===== config.mk =====
export PLATFORM = asap7
export DESIGN_NAME = fsm_control
export DESIGN_NICKNAME = d
export VERILOG_FILES = /design/src/rtl/fsm_control_pkg.sv /design/src/rtl/fsm_control_umbral_regs.sv /design/src/rtl/fsm_control.sv
export SDC_FILE = /design/constraint.sdc
export NUM_CORES = 1
export LEC_CHECK = 0
export BUFFER_PORTS_ARGS = -buffer_cell BUFx3_ASAP7_75t_R
export CAP_MARGIN = 25
export CORE_AREA = 1.2 1.2 5.5 5.7
export CORNER = BC
export CTS_CLUSTER_DIAMETER = 40
export DETAILED_ROUTE_END_ITERATION = 16
export DIE_AREA = 0 0 6.7 6.9
export PLACE_DENSITY = 0.81
export SYNTH_ARGS = -nofsm -noshare
export SYNTH_HDL_FRONTEND = slang
export SYNTH_HIERARCHICAL = 1
export SYNTH_MINIMUM_KEEP_SIZE = 0
export SYNTH_SLANG_ARGS = --single-unit

===== constraint.sdc =====
# times in ps, capacitances in fF
create_clock -name clk -period 280 [get_ports clk]
set_clock_uncertainty 15 [all_clocks]
set_input_delay 28 -clock clk [delete_from_list [all_inputs] [get_ports clk]]
set_output_delay 28 -clock clk [all_outputs]
set_load 0.5 [all_outputs]

===== src/rtl/fsm_control_pkg.sv =====
// Shared definitions for the FIFO switching-stage control FSM: state encodings and threshold defaults.
package fsm_control_pkg;

    typedef enum logic [2:0] {
        ST_RESET  = 3'b000,
        ST_INIT   = 3'b001,
        ST_IDLE   = 3'b010,
        ST_ACTIVE = 3'b011,
        ST_ERROR  = 3'b100
    } state_t;

    localparam int UMB_BAJO_RST = 1;
    localparam int UMB_ALTO_RST = 6;

endpackage


===== src/rtl/fsm_control_umbral_regs.sv =====
// Almost-empty/almost-full threshold registers; only an ordered pair (bajo < alto) is ever accepted.
module fsm_control_umbral_regs #(
    parameter int TH_W     = 3,
    parameter int BAJO_DEF = 1,
    parameter int ALTO_DEF = 6
) (
    input  logic            clk,
    input  logic            reset,
    input  logic            load_en,
    input  logic [TH_W-1:0] bajo_in,
    input  logic [TH_W-1:0] alto_in,
    output logic [TH_W-1:0] bajo_out,
    output logic [TH_W-1:0] alto_out
);

    logic pair_ok;

    assign pair_ok = (bajo_in < alto_in);

    // Both values move together so the outputs can never show an inverted pair.
    always_ff @(posedge clk) begin
        if (!reset) begin
            bajo_out <= TH_W'(BAJO_DEF);
            alto_out <= TH_W'(ALTO_DEF);
        end else if (load_en && pair_ok) begin
            bajo_out <= bajo_in;
            alto_out <= alto_in;
        end
    end

endmodule


===== src/rtl/fsm_control.sv =====
// Main control FSM of the FIFO switching stage: idle/error flags and programmable thresholds.
// Optional ERR_SRC_CAPTURE_EN records which FIFOs drove the machine into ERROR.
module fsm_control
    import fsm_control_pkg::*;
#(
    parameter int NUM_FIFOS    = 4,
    parameter int TH_W         = 3,
    parameter int UMB_BAJO_DEF = UMB_BAJO_RST,
    parameter int UMB_ALTO_DEF = UMB_ALTO_RST
) (
    input  logic                 clk,
    input  logic                 reset,
    input  logic                 init,
    input  logic [TH_W-1:0]      umbral_bajo_in,
    input  logic [TH_W-1:0]      umbral_alto_in,
    input  logic [NUM_FIFOS-1:0] empty,
    input  logic [NUM_FIFOS-1:0] error,
    output logic [TH_W-1:0]      umbral_bajo_out,
    output logic [TH_W-1:0]      umbral_alto_out,
    output logic [2:0]           state,
    output logic [2:0]           next_state,
    output logic                 idle,
    output logic                 error_out,
    output logic [NUM_FIFOS-1:0] err_src
);

    state_t state_q, state_d;
    logic   any_err, all_empty;

    assign any_err   = |error;
    assign all_empty = &empty;

    always_ff @(posedge clk) begin
        state_q <= state_d;
    end

    // Reset is folded in here so next_state reads RESET while reset is held.
    always_comb begin
        state_d = state_q;
        if (!reset) begin
            state_d = ST_RESET;
        end else begin
            case (state_q)
                ST_RESET:  state_d = ST_INIT;
                ST_INIT:   if (any_err)        state_d = ST_ERROR;
                           else if (init)      state_d = ST_INIT;
                           else                state_d = ST_IDLE;
                ST_IDLE:   if (any_err)        state_d = ST_ERROR;
                           else if (init)      state_d = ST_INIT;
                           else if (!all_empty) state_d = ST_ACTIVE;
                           else                state_d = ST_IDLE;
                ST_ACTIVE: if (any_err)        state_d = ST_ERROR;
                           else if (init)      state_d = ST_INIT;
                           else if (all_empty) state_d = ST_IDLE;
                           else                state_d = ST_ACTIVE;
                ST_ERROR:  state_d = ST_ERROR;
                default:   state_d = ST_RESET;
            endcase
        end
    end

    assign state      = state_q;
    assign next_state = state_d;
    assign idle       = (state_q == ST_IDLE);
    assign error_out  = (state_q == ST_ERROR);

    fsm_control_umbral_regs #(
        .TH_W     (TH_W),
        .BAJO_DEF (UMB_BAJO_DEF),
        .ALTO_DEF (UMB_ALTO_DEF)
    ) u_umbral_regs (
        .clk      (clk),
        .reset    (reset),
        .load_en  (state_q == ST_INIT),
        .bajo_in  (umbral_bajo_in),
        .alto_in  (umbral_alto_in),
        .bajo_out (umbral_bajo_out),
        .alto_out (umbral_alto_out)
    );

`ifdef ERR_SRC_CAPTURE_EN
    logic [NUM_FIFOS-1:0] err_src_q;

    // Snapshot on entry, then accumulate any later offenders until reset.
    always_ff @(posedge clk) begin
        if (!reset)
            err_src_q <= '0;
        else if (state_q == ST_ERROR)
            err_src_q <= err_src_q | error;
        else if (state_d == ST_ERROR)
            err_src_q <= error;
    end

    assign err_src = err_src_q;
`else
    assign err_src = '0;
`endif

endmodule


# Word level (Yosys, flattened, before mapping)
# Cells that the tools add are included.
# classes
n_addsub	0
n_mul	0
div	0
order_cmp	1
eq_ne	4
n_shift	0
n_mux	7
n_bitwise	0
reduce_logical	5
# op_table
operator	count
two-way mux 3 bit	4
case mux 3 bit (4 select lines)	1
== test 3 x 2 -> 1 bit (second input constant)	2
AND reduction 4 bit	1
OR reduction 4 bit	1
== test 3 x 1 -> 1 bit (second input constant)	1
== test 3 bit (second input constant)	1
zero test 3 bit	1
less-than comparator 3 bit	1
two-way mux 2 bit	1
OR reduction 2 bit	1
logical AND 1 bit	1
two-way mux 1 bit	1
# word_totals
regBits	9
latch_bits	0
mem_bits_rw	0
mem_bits_ro	0
in_bits	17
elab_cells	20
n_memories	0

# Logic depth before layout (Yosys ltp)
# Gate-level depths: netlist of run 1.
# logic_depth
ltp_word	6
ltp_mapped	6

# By module
# The synthesis of run 1 kept the hierarchy.
# modules_own_cells
module	instances	cells_per_inst	area_each_um2	seq_area_each_um2
fsm_control_umbral_regs	1	45	5.424	1.750
fsm_control	1	26	2.931	0.875

# Worst setup path before layout of run 1
# Ideal clock, no wire load.
# synth_path
path_type	flip-flop to flip-flop
start	register state_q[2] (netlist: state[2])
end	register u_umbral_regs.alto_out[0]
setup_time_ps	10.1
t_arrival_ps	159.4
slack_ps	95.5
path_stages_with_launch	7
synth_period_minus_slack_ps	184.5
path_cell_list	DFFHQNx1 -> BUFx2 -> AND3x1 -> INVx1 -> AO21x1 -> OR4x1 -> OA211x2
# synth_via
elab_chain_len	2
# synth_rtl
item	line	rtl
start: declaration	fsm_control.sv:27	state_t state_q, state_d;
start signal: assignment	fsm_control.sv:34	state_q <= state_d;
== test 3 x 1 -> 1 bit	fsm_control.sv:74	.load_en (state_q == ST_INIT),
logical AND 1 bit	fsm_control_umbral_regs.sv:25	end else if (load_en && pair_ok) begin
end signal: assignment	fsm_control_umbral_regs.sv:24	alto_out <= TH_W'(ALTO_DEF);
end signal: assignment	fsm_control_umbral_regs.sv:27	alto_out <= alto_in;
end: declaration	fsm_control_umbral_regs.sv:13	output logic [TH_W-1:0] alto_out
# No other way between the ends.
# A chain may end at the register's enable or synchronous reset.

# Worst setup path in the final report of run 1
# layout_path
start	register state_q[1] (netlist: state[1])
end	output port next_state[0]
# layout_via
elab_chain_len	4
elab_cells_between_ends	8
# layout_rtl
item	line	rtl
== test 3 x 2 -> 1 bit	fsm_control.sv:43	case (state_q)
OR reduction 2 bit (no line)	-	
case mux 3 bit (4 select lines) *	fsm_control.sv:43	
two-way mux 3 bit *	fsm_control.sv:40	if (!reset) begin
end: declaration	fsm_control.sv:21	output logic [2:0] next_state,
# Mark *: on every way between the ends. The rest lies on a longest branch, timed or not.

==> results.py, run 1 <==
metrics = {
    "timing": {
        "final-setup-viol-count": 0,
        "rsz0062_at_grt": "no",
        "setup_tns_ps": 0,
        "hold_viol": 0,
        "post-route-period-util": 0.701,
        "relSlewSlack": 0.851,
        "worst_pin_slew_ps": 47.6,
        "holdWs_ps": 6.16,
        "finalCriticalPeriod_ps": 196,
        "drv_slew": 0,
        "max_freq_mhz": 5090,
    },
    "setup_path": {
        "rr_startpoint": "state[2]$_DFF_P_",
        "cp-end-kind": "primary output",
        "slowest_stage": "DFFHQNx1",
        "rrSetupSlack_ps": 95,
        "startpoint": "state[1]$_DFF_P_",
        "critPathBufInv": 1,
        "start_kind": "register",
        "required_ps": 237,
        "critPathKind": "register to primary output",
        "cpPeakStageDelay_ps": 46,
        "path_delay_family": "flip-flops",
        "path_max_fanout": 5,
        "critPathArrivalTime_ps": 153,
        "crit_chain": "NAND2x1 -> OA211x2 -> AOI211x1 -> BUFx3",
    },
    "yosys": {
        "synthDistinctLibCells": 23,
        "yosysSeqAreaShare": 0.314,
        "avgSynthCellArea_um2": 0.118,
        "synth-seq-cells": 9,
        "yosysWarnings": 33,
        "netlist_area_um2": 8.35,
        "synthCells": 71,
    },
    "clock_network": {
        "cts_resized": 0,
        "cts_setup_buffers": 0,
        "cts_tree": "built",
        "clock_latency_ps": 28,
        "hold_buffers": 0,
        "clkSinkCount": 9,
        "numCtsBuffers": 3,
        "clkSlewWorstSetupHoldPaths_ps": 14,
        "cts.path.max_buffers": 2,
        "htreeDepth": 1,
        "clockRootBuffer": "BUFx2",
    },
    "drt": {
        "drcViolationCount": 0,
        "avgViaCountPerCell": 5.46,
        "avgRoutedWirePerCell_um": 1.39,
        "wl_m2_um": 64,
        "totalWireLength_um": 186,
        "m4_length_um": 26,
        "ant_nets": 0,
        "drt_pass1_iterations": 2,
        "vias": 731,
        "wl_m3_um": 82,
        "drt_first_iter_violations": 32,
    },
    "global_routing": {
        "overflow": 0,
        "use_m3": 0.0934,
        "grt_pass1_vias": 748,
        "grt_max_degree": 14,
        "grtUsageTotal": 0.0536,
        "grt_pass1_wl_um": 313,
        "grtUsagem4": 0.0349,
        "grtUsagem2": 0.0993,
        "grt_busiest_layer": "M2",
    },
    "die": {
        "std_cell_rows": 16,
        "initial_utilization": 0.459,
        "die_area_um2": 46.2,
        "dieWidth_um": 6.70,
        "pin_count": 35,
        "die_y_um": 6.90,
        "core-area_um2": 18.2,
    },
    "cells_and_area": {
        "area_delta_synth_final_pct": 42.4,
        "drive_gt1_frac": 0.480,
        "nNetsFinal": 120,
        "insertedDiodeCount": 0,
    },
    "min_path": {
        "hold_class": "input port to register",
        "hold_path.startpoint": "reset",
    },
    "placed_design": {
        "hpwl_um": 160,
        "finalWeightedCongestion": 0.483,
        "portBuffers": 30,
    },
    "outcome": {
        "status": "completed",
    },
    "job": {
        "drv_cap": 0,
    },
    "pwr": {
        "p_leak_nw": 7.27,
        "power.density_nw_per_um2": 11500,
        "ir_drop_uv": 3190,
    },
}
[cell usage after synthesis]
cell type | n | area [um2]
OA222x2 | 1 | 0.175
NOR3x1 | 1 | 0.160
DFFHQNx1 | 9 | 2.62
OA211x2 | 6 | 0.700
AO21x1 | 1 | 0.0875
OR5x1 | 2 | 0.233
OAI22x1 | 1 | 0.146
INVx3 | 1 | 0.0729
AO211x2 | 1 | 0.233
AOI211x1 | 2 | 0.350
NAND2x1 | 6 | 0.525
AND3x1 | 5 | 0.437
AND4x1 | 1 | 0.102
TIELOx1 | 1 | 0.0437
NOR2x1 | 1 | 0.0875
BUFx2 | 6 | 0.437
OA21x2 | 3 | 0.306
AND5x2 | 1 | 0.292
OR4x1 | 3 | 0.306
INVx2 | 1 | 0.0583
AND5x1 | 2 | 0.233
INVx1 | 15 | 0.656
AND2x2 | 1 | 0.0875
[flip-flops by register name (all words and copies together), names as in the netlist]
signal / count
u_umbral_regs/bajo_out: 3
state: 3
u_umbral_regs/alto_out: 3
[worst register-to-register path, delay by kind of cell (launching register included)]
family          cells  stage delay, ps
buf+inv             1              10
flops               1              56
compound gates      2              52
simple gates        2              53
[layout make-up]
type                            count  area, um2
Clock buffer                        4      0.292
Fill cell                         115       6.30
Tap cell                           32      0.933
Timing Repair Buffer               30       2.62
Inverter                           17      0.787
Sequential cell                     9       2.62
Multi-Input combinational cell     38       4.46
Tie cell                            4      0.175
[cell usage in the layout, fill, tap and decap left out, types with 2 or more instances in the layout]
master	n
BUFx3	30
OA21x2	3
OA211x2	6
TIELOx1	4
OR5x1	2
NAND2x1	6
AND3x1	5
BUFx2	4
OR4x1	3
AOI211x1	2
DFFHQNx1	9
INVx1	15
AND5x1	2
[per-layer routing]
metal | share of wire | vias up
M2 | 0.34 | 369
M1 | - | 303
M4 | 0.14 | 14
M6 | 0 | 0
M7 | 0 | -
M3 | 0.44 | 45
M5 | 0.065 | 0
[path summary, 6_finish.rpt]
kind,endpoint,cells after the start
max,next_state[0],4
min,state[2]$_DFF_P_,2
max reg2reg,u_umbral_regs/bajo_out[1]$_SDFFE_PN0P_,5
min reg2reg,u_umbral_regs/alto_out[1]$_SDFFE_PN1P_,2
[per-stage QoR]
step	cells	setup slack, ps	power [mW]	cell area, um2	util
global route	134	76.7	0.142	11.9	0.654
global placement	130	91.8	0.102	11.6	0.638
detailed placement	130	89.9	0.102	11.6	0.638
finish	134	83.6	0.137	11.9	0.654
floorplan	74	95.5	0.0845	8.49	-
CTS	134	82.9	0.137	11.9	0.654
[power breakdown]
part | switching, mW | internal [mW] | total (mW)
Combinational | 0.0190 | 0.0232 | 0.0421
Clock | 0.0173 | 0.0189 | 0.0362
Sequential | 0.00361 | 0.0546 | 0.0582
Total | 0.0399 | 0.0966 | 0.137
[kinds of logic (layout without fill, tap and decap cells)]
| group | after synthesis | in the layout | share of synthesized area |
|---|---|---|---|
| buffers and inverters | 23 | 51 | 0.147 |
| DFF | 9 | 9 | 0.314 |
| other | 1 | 4 | 0.00524 |
| and+or+nand+nor | 23 | 23 | 0.295 |
| AOI/OAI and AO/OA | 15 | 15 | 0.239 |
(Power assumes the default switching activity.)
==> run 2: changes to the inputs <==
Settings changed: CORE_AREA 1.2 1.2 5.5 5.7 to 1.2 1.2 5.9 6.1, DIE_AREA 0 0 6.7 6.9 to 0 0 7.1 7.3, PLACE_DENSITY 0.81 to 0.73.
Clock period 280 ps to 170 ps, I/O delays scaled along.
==> results.py, run 2 (synthesized netlist as in run 1, its figures left out) <==
metrics = {
    "outcome": {
        "status": "complete, but fails checks",
        "failed_checks": "setup timing",
    },
    "cells_and_area": {
        "final_common_cell": "BUFx3",
        "insertedDiodeCount": 0,
        "utilization": 0.612,
        "stdcell_count": 148,
        "fin_area_um2": 13.0,
        "layout_common_cells": "BUFx3, INVx1, DFFHQNx1, BUFx2, OA211x2",
        "nNetsFinal": 132,
        "drive_gt1_frac": 0.561,
        "area_delta_synth_final_pct": 56.2,
    },
    "setup_path": {
        "cp-end-kind": "primary output",
        "cp_common_cell": "BUFx3",
        "rr_startpoint": "state[0]$_DFF_P_",
        "critPathKind": "register to primary output",
        "start_kind": "register",
        "slowest_stage": "DFFHQNx1",
        "rrSetupSlack_ps": 0.2,
        "endpoint": "next_state[0]",
        "required_ps": 138,
        "reg2reg_depth": 6,
        "startpoint": "state[0]$_DFF_P_",
        "crit_chain": "BUFx3 -> NAND2x2 -> OA211x2 -> AOI211x1 -> BUFx3",
        "critPathArrivalTime_ps": 152,
        "path_depth": 5,
        "critPathBufInv": 2,
        "path_delay_family": "compound AO/OA/AOI/OAI gates",
        "r2r-end": "u_umbral_regs/alto_out[0]$_SDFFE_PN0P_",
        "cpPeakStageDelay_ps": 40,
        "path_max_fanout": 5,
    },
    "placed_design": {
        "place_area_um2": 12.1,
        "dp_cells": 137,
        "portBuffers": 30,
        "finalWeightedCongestion": 0.471,
        "pre_cts_slack_ps": -5.00,
        "hpwl_um": 162,
    },
    "die": {
        "pin_count": 35,
        "core-area_um2": 21.3,
        "die_y_um": 7.30,
        "dieWidth_um": 7.10,
        "initial_utilization": 0.392,
        "die_area_um2": 51.8,
        "std_cell_rows": 17,
    },
    "drt": {
        "drt_pass1_iterations": 2,
        "avgRoutedWirePerCell_um": 1.30,
        "vias": 773,
        "totalWireLength_um": 193,
        "drt_first_iter_violations": 24,
        "avgViaCountPerCell": 5.22,
        "ant_nets": 0,
        "drcViolationCount": 0,
    },
    "timing": {
        "drv_slew": 0,
        "worst_pin_slew_ps": 27.6,
        "rsz0062_at_grt": "yes",
        "max_freq_mhz": 5420,
        "post-route-period-util": 1.08,
        "final-setup-viol-count": 3,
        "finalCriticalPeriod_ps": 184,
        "relSlewSlack": 0.914,
        "setup_ws_ps": -14.4,
        "holdWs_ps": 4.78,
        "hold_viol": 0,
    },
    "clock_network": {
        "clockRootBuffer": "BUFx2",
        "htreeDepth": 1,
        "clock_latency_ps": 29,
        "numCtsBuffers": 3,
        "clkSlewWorstSetupHoldPaths_ps": 14,
        "cts.path.max_buffers": 2,
        "clkSinkCount": 9,
        "cts_tree": "built",
    },
    "global_routing": {
        "grtUsagem2": 0.0975,
        "grt_pass1_wl_um": 345,
        "grtUsagem4": 0.0381,
        "use_m3": 0.0959,
        "grt_max_degree": 14,
        "grt_pass1_vias": 829,
        "grt_busiest_layer": "M2",
        "grtUsageTotal": 0.0525,
        "overflow": 0,
    },
    "pwr": {
        "power.density_nw_per_um2": 18700,
        "p_leak_nw": 8.40,
        "ir_drop_uv": 5190,
    },
    "job": {
        "drv_cap": 0,
    },
    "min_path": {
        "hold_class": "input port to register",
    },
}
run 2: repair_timing:
item	in CTS	in global routing
hold endpoints to repair	3	0
endpoints found under the setup margin	3	8
pin swaps	3	5
resized for setup	1	1
setup buffers	3	1
hold buffers	3	0
run 2: cell type report:
type                            count  area (um2)
Timing Repair Buffer               42        3.63
Clock buffer                        4       0.292
Tap cell                           34       0.991
Inverter                           17       0.802
Fill cell                         140        8.27
Tie cell                            4       0.175
Sequential cell                     9        2.62
Multi-Input combinational cell     38        4.53
run 2: worst min-delay path, cell delays in order:
cell	delay, ps
BUFx3	13
AND5x1	17
AO211x2	13
run 2: metal layers:
layer | up-vias | wire length, um
M7 | - | 0
M6 | 0 | 0
M5 | 0 | 11
M4 | 15 | 26
M3 | 47 | 83
M2 | 384 | 71
M1 | 327 | -
run 2: stage by stage:
| step | power (mW) | setup TNS, ps |
|---|---|---|
| after global routing | 0.254 | -64.0 |
| after CTS | 0.243 | -28.1 |
| after detailed placement | 0.177 | -9.64 |
| after global placement | 0.177 | -4.58 |
| after floorplan | 0.140 | -19.5 |
| final | 0.244 | -34.4 |
run 2: where the power goes:
group / internal (mW) / switching (mW)
combinational: 0.0521 / 0.0381
sequential: 0.0899 / 0.00302
clock: 0.0311 / 0.0294
run 2: worst min-delay path by stage:
stage | slack, ps | to | startpoint | cells past startpoint
after detailed placement | 26 | state[2]$_DFF_P_ | reset | 2
after global routing | 4 | u_umbral_regs/bajo_out[2]$_SDFFE_PN0P_ | umbral_bajo_in[2] | 3
final | 5 | u_umbral_regs/bajo_out[2]$_SDFFE_PN0P_ | umbral_bajo_in[2] | 3
after global placement | 26 | state[2]$_DFF_P_ | reset | 2
after floorplan | 3 | state[2]$_DFF_P_ | reset | 1
after CTS | 5 | u_umbral_regs/bajo_out[2]$_SDFFE_PN0P_ | umbral_bajo_in[2] | 3
==> run 3: changes to the inputs <==
Settings changed: SETUP_SLACK_MARGIN set to 50.0.
==> results.py, run 3 (synthesized netlist as in run 1, its figures left out) <==
metrics = {
    "outcome": {
        "status": "complete, but fails checks",
        "failed_checks": "hold timing, setup timing",
    },
    "placed_design": {
        "portBuffers": 30,
        "finalWeightedCongestion": 0.483,
        "hpwl_um": 162,
    },
    "global_routing": {
        "grtUsageTotal": 0.0516,
        "overflow": 0,
        "grt_pass1_wl_um": 341,
        "grt_pass1_vias": 812,
        "grt_max_degree": 14,
    },
    "pwr": {
        "power.density_nw_per_um2": 18300,
        "ir_drop_uv": 4850,
        "switchingPower_mw": 0.0712,
        "power_mw": 0.245,
        "clkPwrFrac": 0.242,
        "p_seq_frac": 0.378,
        "p_comb_frac": 0.380,
        "p_leak_nw": 8.85,
        "intPower_mw": 0.174,
        "switching_share": 0.290,
    },
    "timing": {
        "finalCriticalPeriod_ps": 184,
        "final-setup-viol-count": 5,
        "setup_tns_ps": -38.0,
        "holdWs_ps": -3.99,
        "rsz0062_at_grt": "yes",
        "worst_pin_slew_ps": 32.4,
        "drv_slew": 0,
        "post-route-period-util": 1.08,
        "hold_viol": 2,
        "max_freq_mhz": 5450,
        "relSlewSlack": 0.899,
        "setup_ws_ps": -13.6,
    },
    "drt": {
        "wl_m2_um": 71,
        "drcViolationCount": 0,
        "avgRoutedWirePerCell_um": 1.38,
        "m4_length_um": 36,
        "totalWireLength_um": 206,
        "vias": 794,
        "drt_pass1_iterations": 2,
        "drt_first_iter_violations": 22,
        "ant_nets": 0,
        "avgViaCountPerCell": 5.33,
        "top_layer": "M5",
        "wl_m3_um": 90,
    },
    "setup_path": {
        "slowest_stage": "DFFHQNx1",
        "critPathKind": "register to primary output",
        "crit_chain": "BUFx3 -> NAND2x2 -> OA211x2 -> AOI211x1 -> BUFx3",
        "cpPeakStageDelay_ps": 40,
        "cp-end-kind": "primary output",
        "required_ps": 138,
        "path_delay_family": "compound AO/OA/AOI/OAI gates",
        "critPathBufInv": 2,
        "critPathArrivalTime_ps": 152,
        "cp_common_cell": "BUFx3",
        "start_kind": "register",
        "path_max_fanout": 5,
    },
    "die": {
        "std_cell_rows": 17,
        "dieWidth_um": 7.10,
        "core-area_um2": 21.3,
        "initial_utilization": 0.392,
        "die_y_um": 7.30,
        "pin_count": 35,
        "die_area_um2": 51.8,
    },
    "cells_and_area": {
        "nNetsFinal": 133,
        "fillers": 129,
        "utilization": 0.631,
        "final_common_cell": "BUFx3",
        "drive_gt1_frac": 0.591,
        "layout_common_cells": "BUFx3, INVx1, DFFHQNx1, OA211x2",
        "insertedDiodeCount": 0,
        "area_delta_synth_final_pct": 60.9,
    },
    "job": {
        "drv_cap": 0,
    },
    "clock_network": {
        "clockRootBuffer": "BUFx2",
        "numCtsBuffers": 3,
        "cts_tree": "built",
        "cts.path.max_buffers": 2,
        "clock_latency_ps": 28,
        "hold_buffers": 1,
        "htreeDepth": 1,
        "clkSlewWorstSetupHoldPaths_ps": 13,
        "clkSinkCount": 9,
    },
    "min_path": {
        "hold_class": "input port to register",
    },
}
-- run 3: changes by cell type in the layout (fill, tap and decap cells not counted), sizes merged --
cell,delta
BUF,+1
-- run 3: path summary, 6_finish.rpt --
path | from | to | slack [ps] | cells past startpoint
hold / removal | init | state[1]$_DFF_P_ | -4 | 3
hold reg to reg | u_umbral_regs/alto_out[0]$_SDFFE_PN0P_ | u_umbral_regs/alto_out[0]$_SDFFE_PN0P_ | 37 | 2
setup / recovery | state[0]$_DFF_P_ | next_state[0] | -14 | 5
setup reg to reg | state[0]$_DFF_P_ | u_umbral_regs/bajo_out[1]$_SDFFE_PN0P_ | -3 | 6
-- run 3: layout make-up --
cell class,instances,area [um2],share of cell area
multi-input cells,38,4.71,0.350
repair buffers,43,3.81,0.283
flip-flops and latches,9,2.62,0.195
well taps,34,0.991,0.0738
inverters,17,0.846,0.0629
clock buffers,4,0.292,0.0217
tie cells,4,0.175,0.0130
-- run 3: repair_timing --
action | in CTS | in global routing
endpoints found under the setup margin | 21 | 23
setup buffers | 7 | 1
gates resized for setup | 5 | 2
endpoints found under the hold margin | 2 | 2
pin swaps | 4 | 2
-- run 3: worst register-to-register path, stage by stage, from the launching register on --
cell and delay, ps:
DFFHQNx1 39, INVx1 12, AND3x1 21, INVx1 10, AO21x2 24, OR4x1 24
OA211x2 27
-- run 3: per-layer routing --
| layer | up-vias | global-route usage |
|---|---|---|
| M7 | - | 0 |
| M6 | 0 | 0 |
| M5 | 0 | 0.0214 |
| M4 | 9 | 0.0463 |
| M3 | 53 | 0.0959 |
| M2 | 403 | 0.0918 |
| M1 | 329 | - |
-- run 3: stage by stage --
stage	cell area, um2	std cells	setup slack, ps	hold slack (ps)
2_1_floorplan	8.51	74	-8.07	3.07
3_3_place_gp	12.0	136	-4.11	25.9
3_5_place_dp	12.0	136	-7.01	26.1
4_1_cts	13.2	148	-13.9	-5.02
5_1_grt	13.4	149	-21.1	-3.96
6_report	13.4	149	-13.6	-3.99
-- run 3: power by group through the flow --
stage / Clock (mW) / Combinational, mW / Sequential, mW
floorplan: 0 / 0.0444 / 0.0955
global placement: 0 / 0.0787 / 0.0956
detailed placement: 0 / 0.0792 / 0.0956
CTS: 0.0604 / 0.0902 / 0.0927
global route: 0.0631 / 0.0984 / 0.0931
finish: 0.0594 / 0.0933 / 0.0928
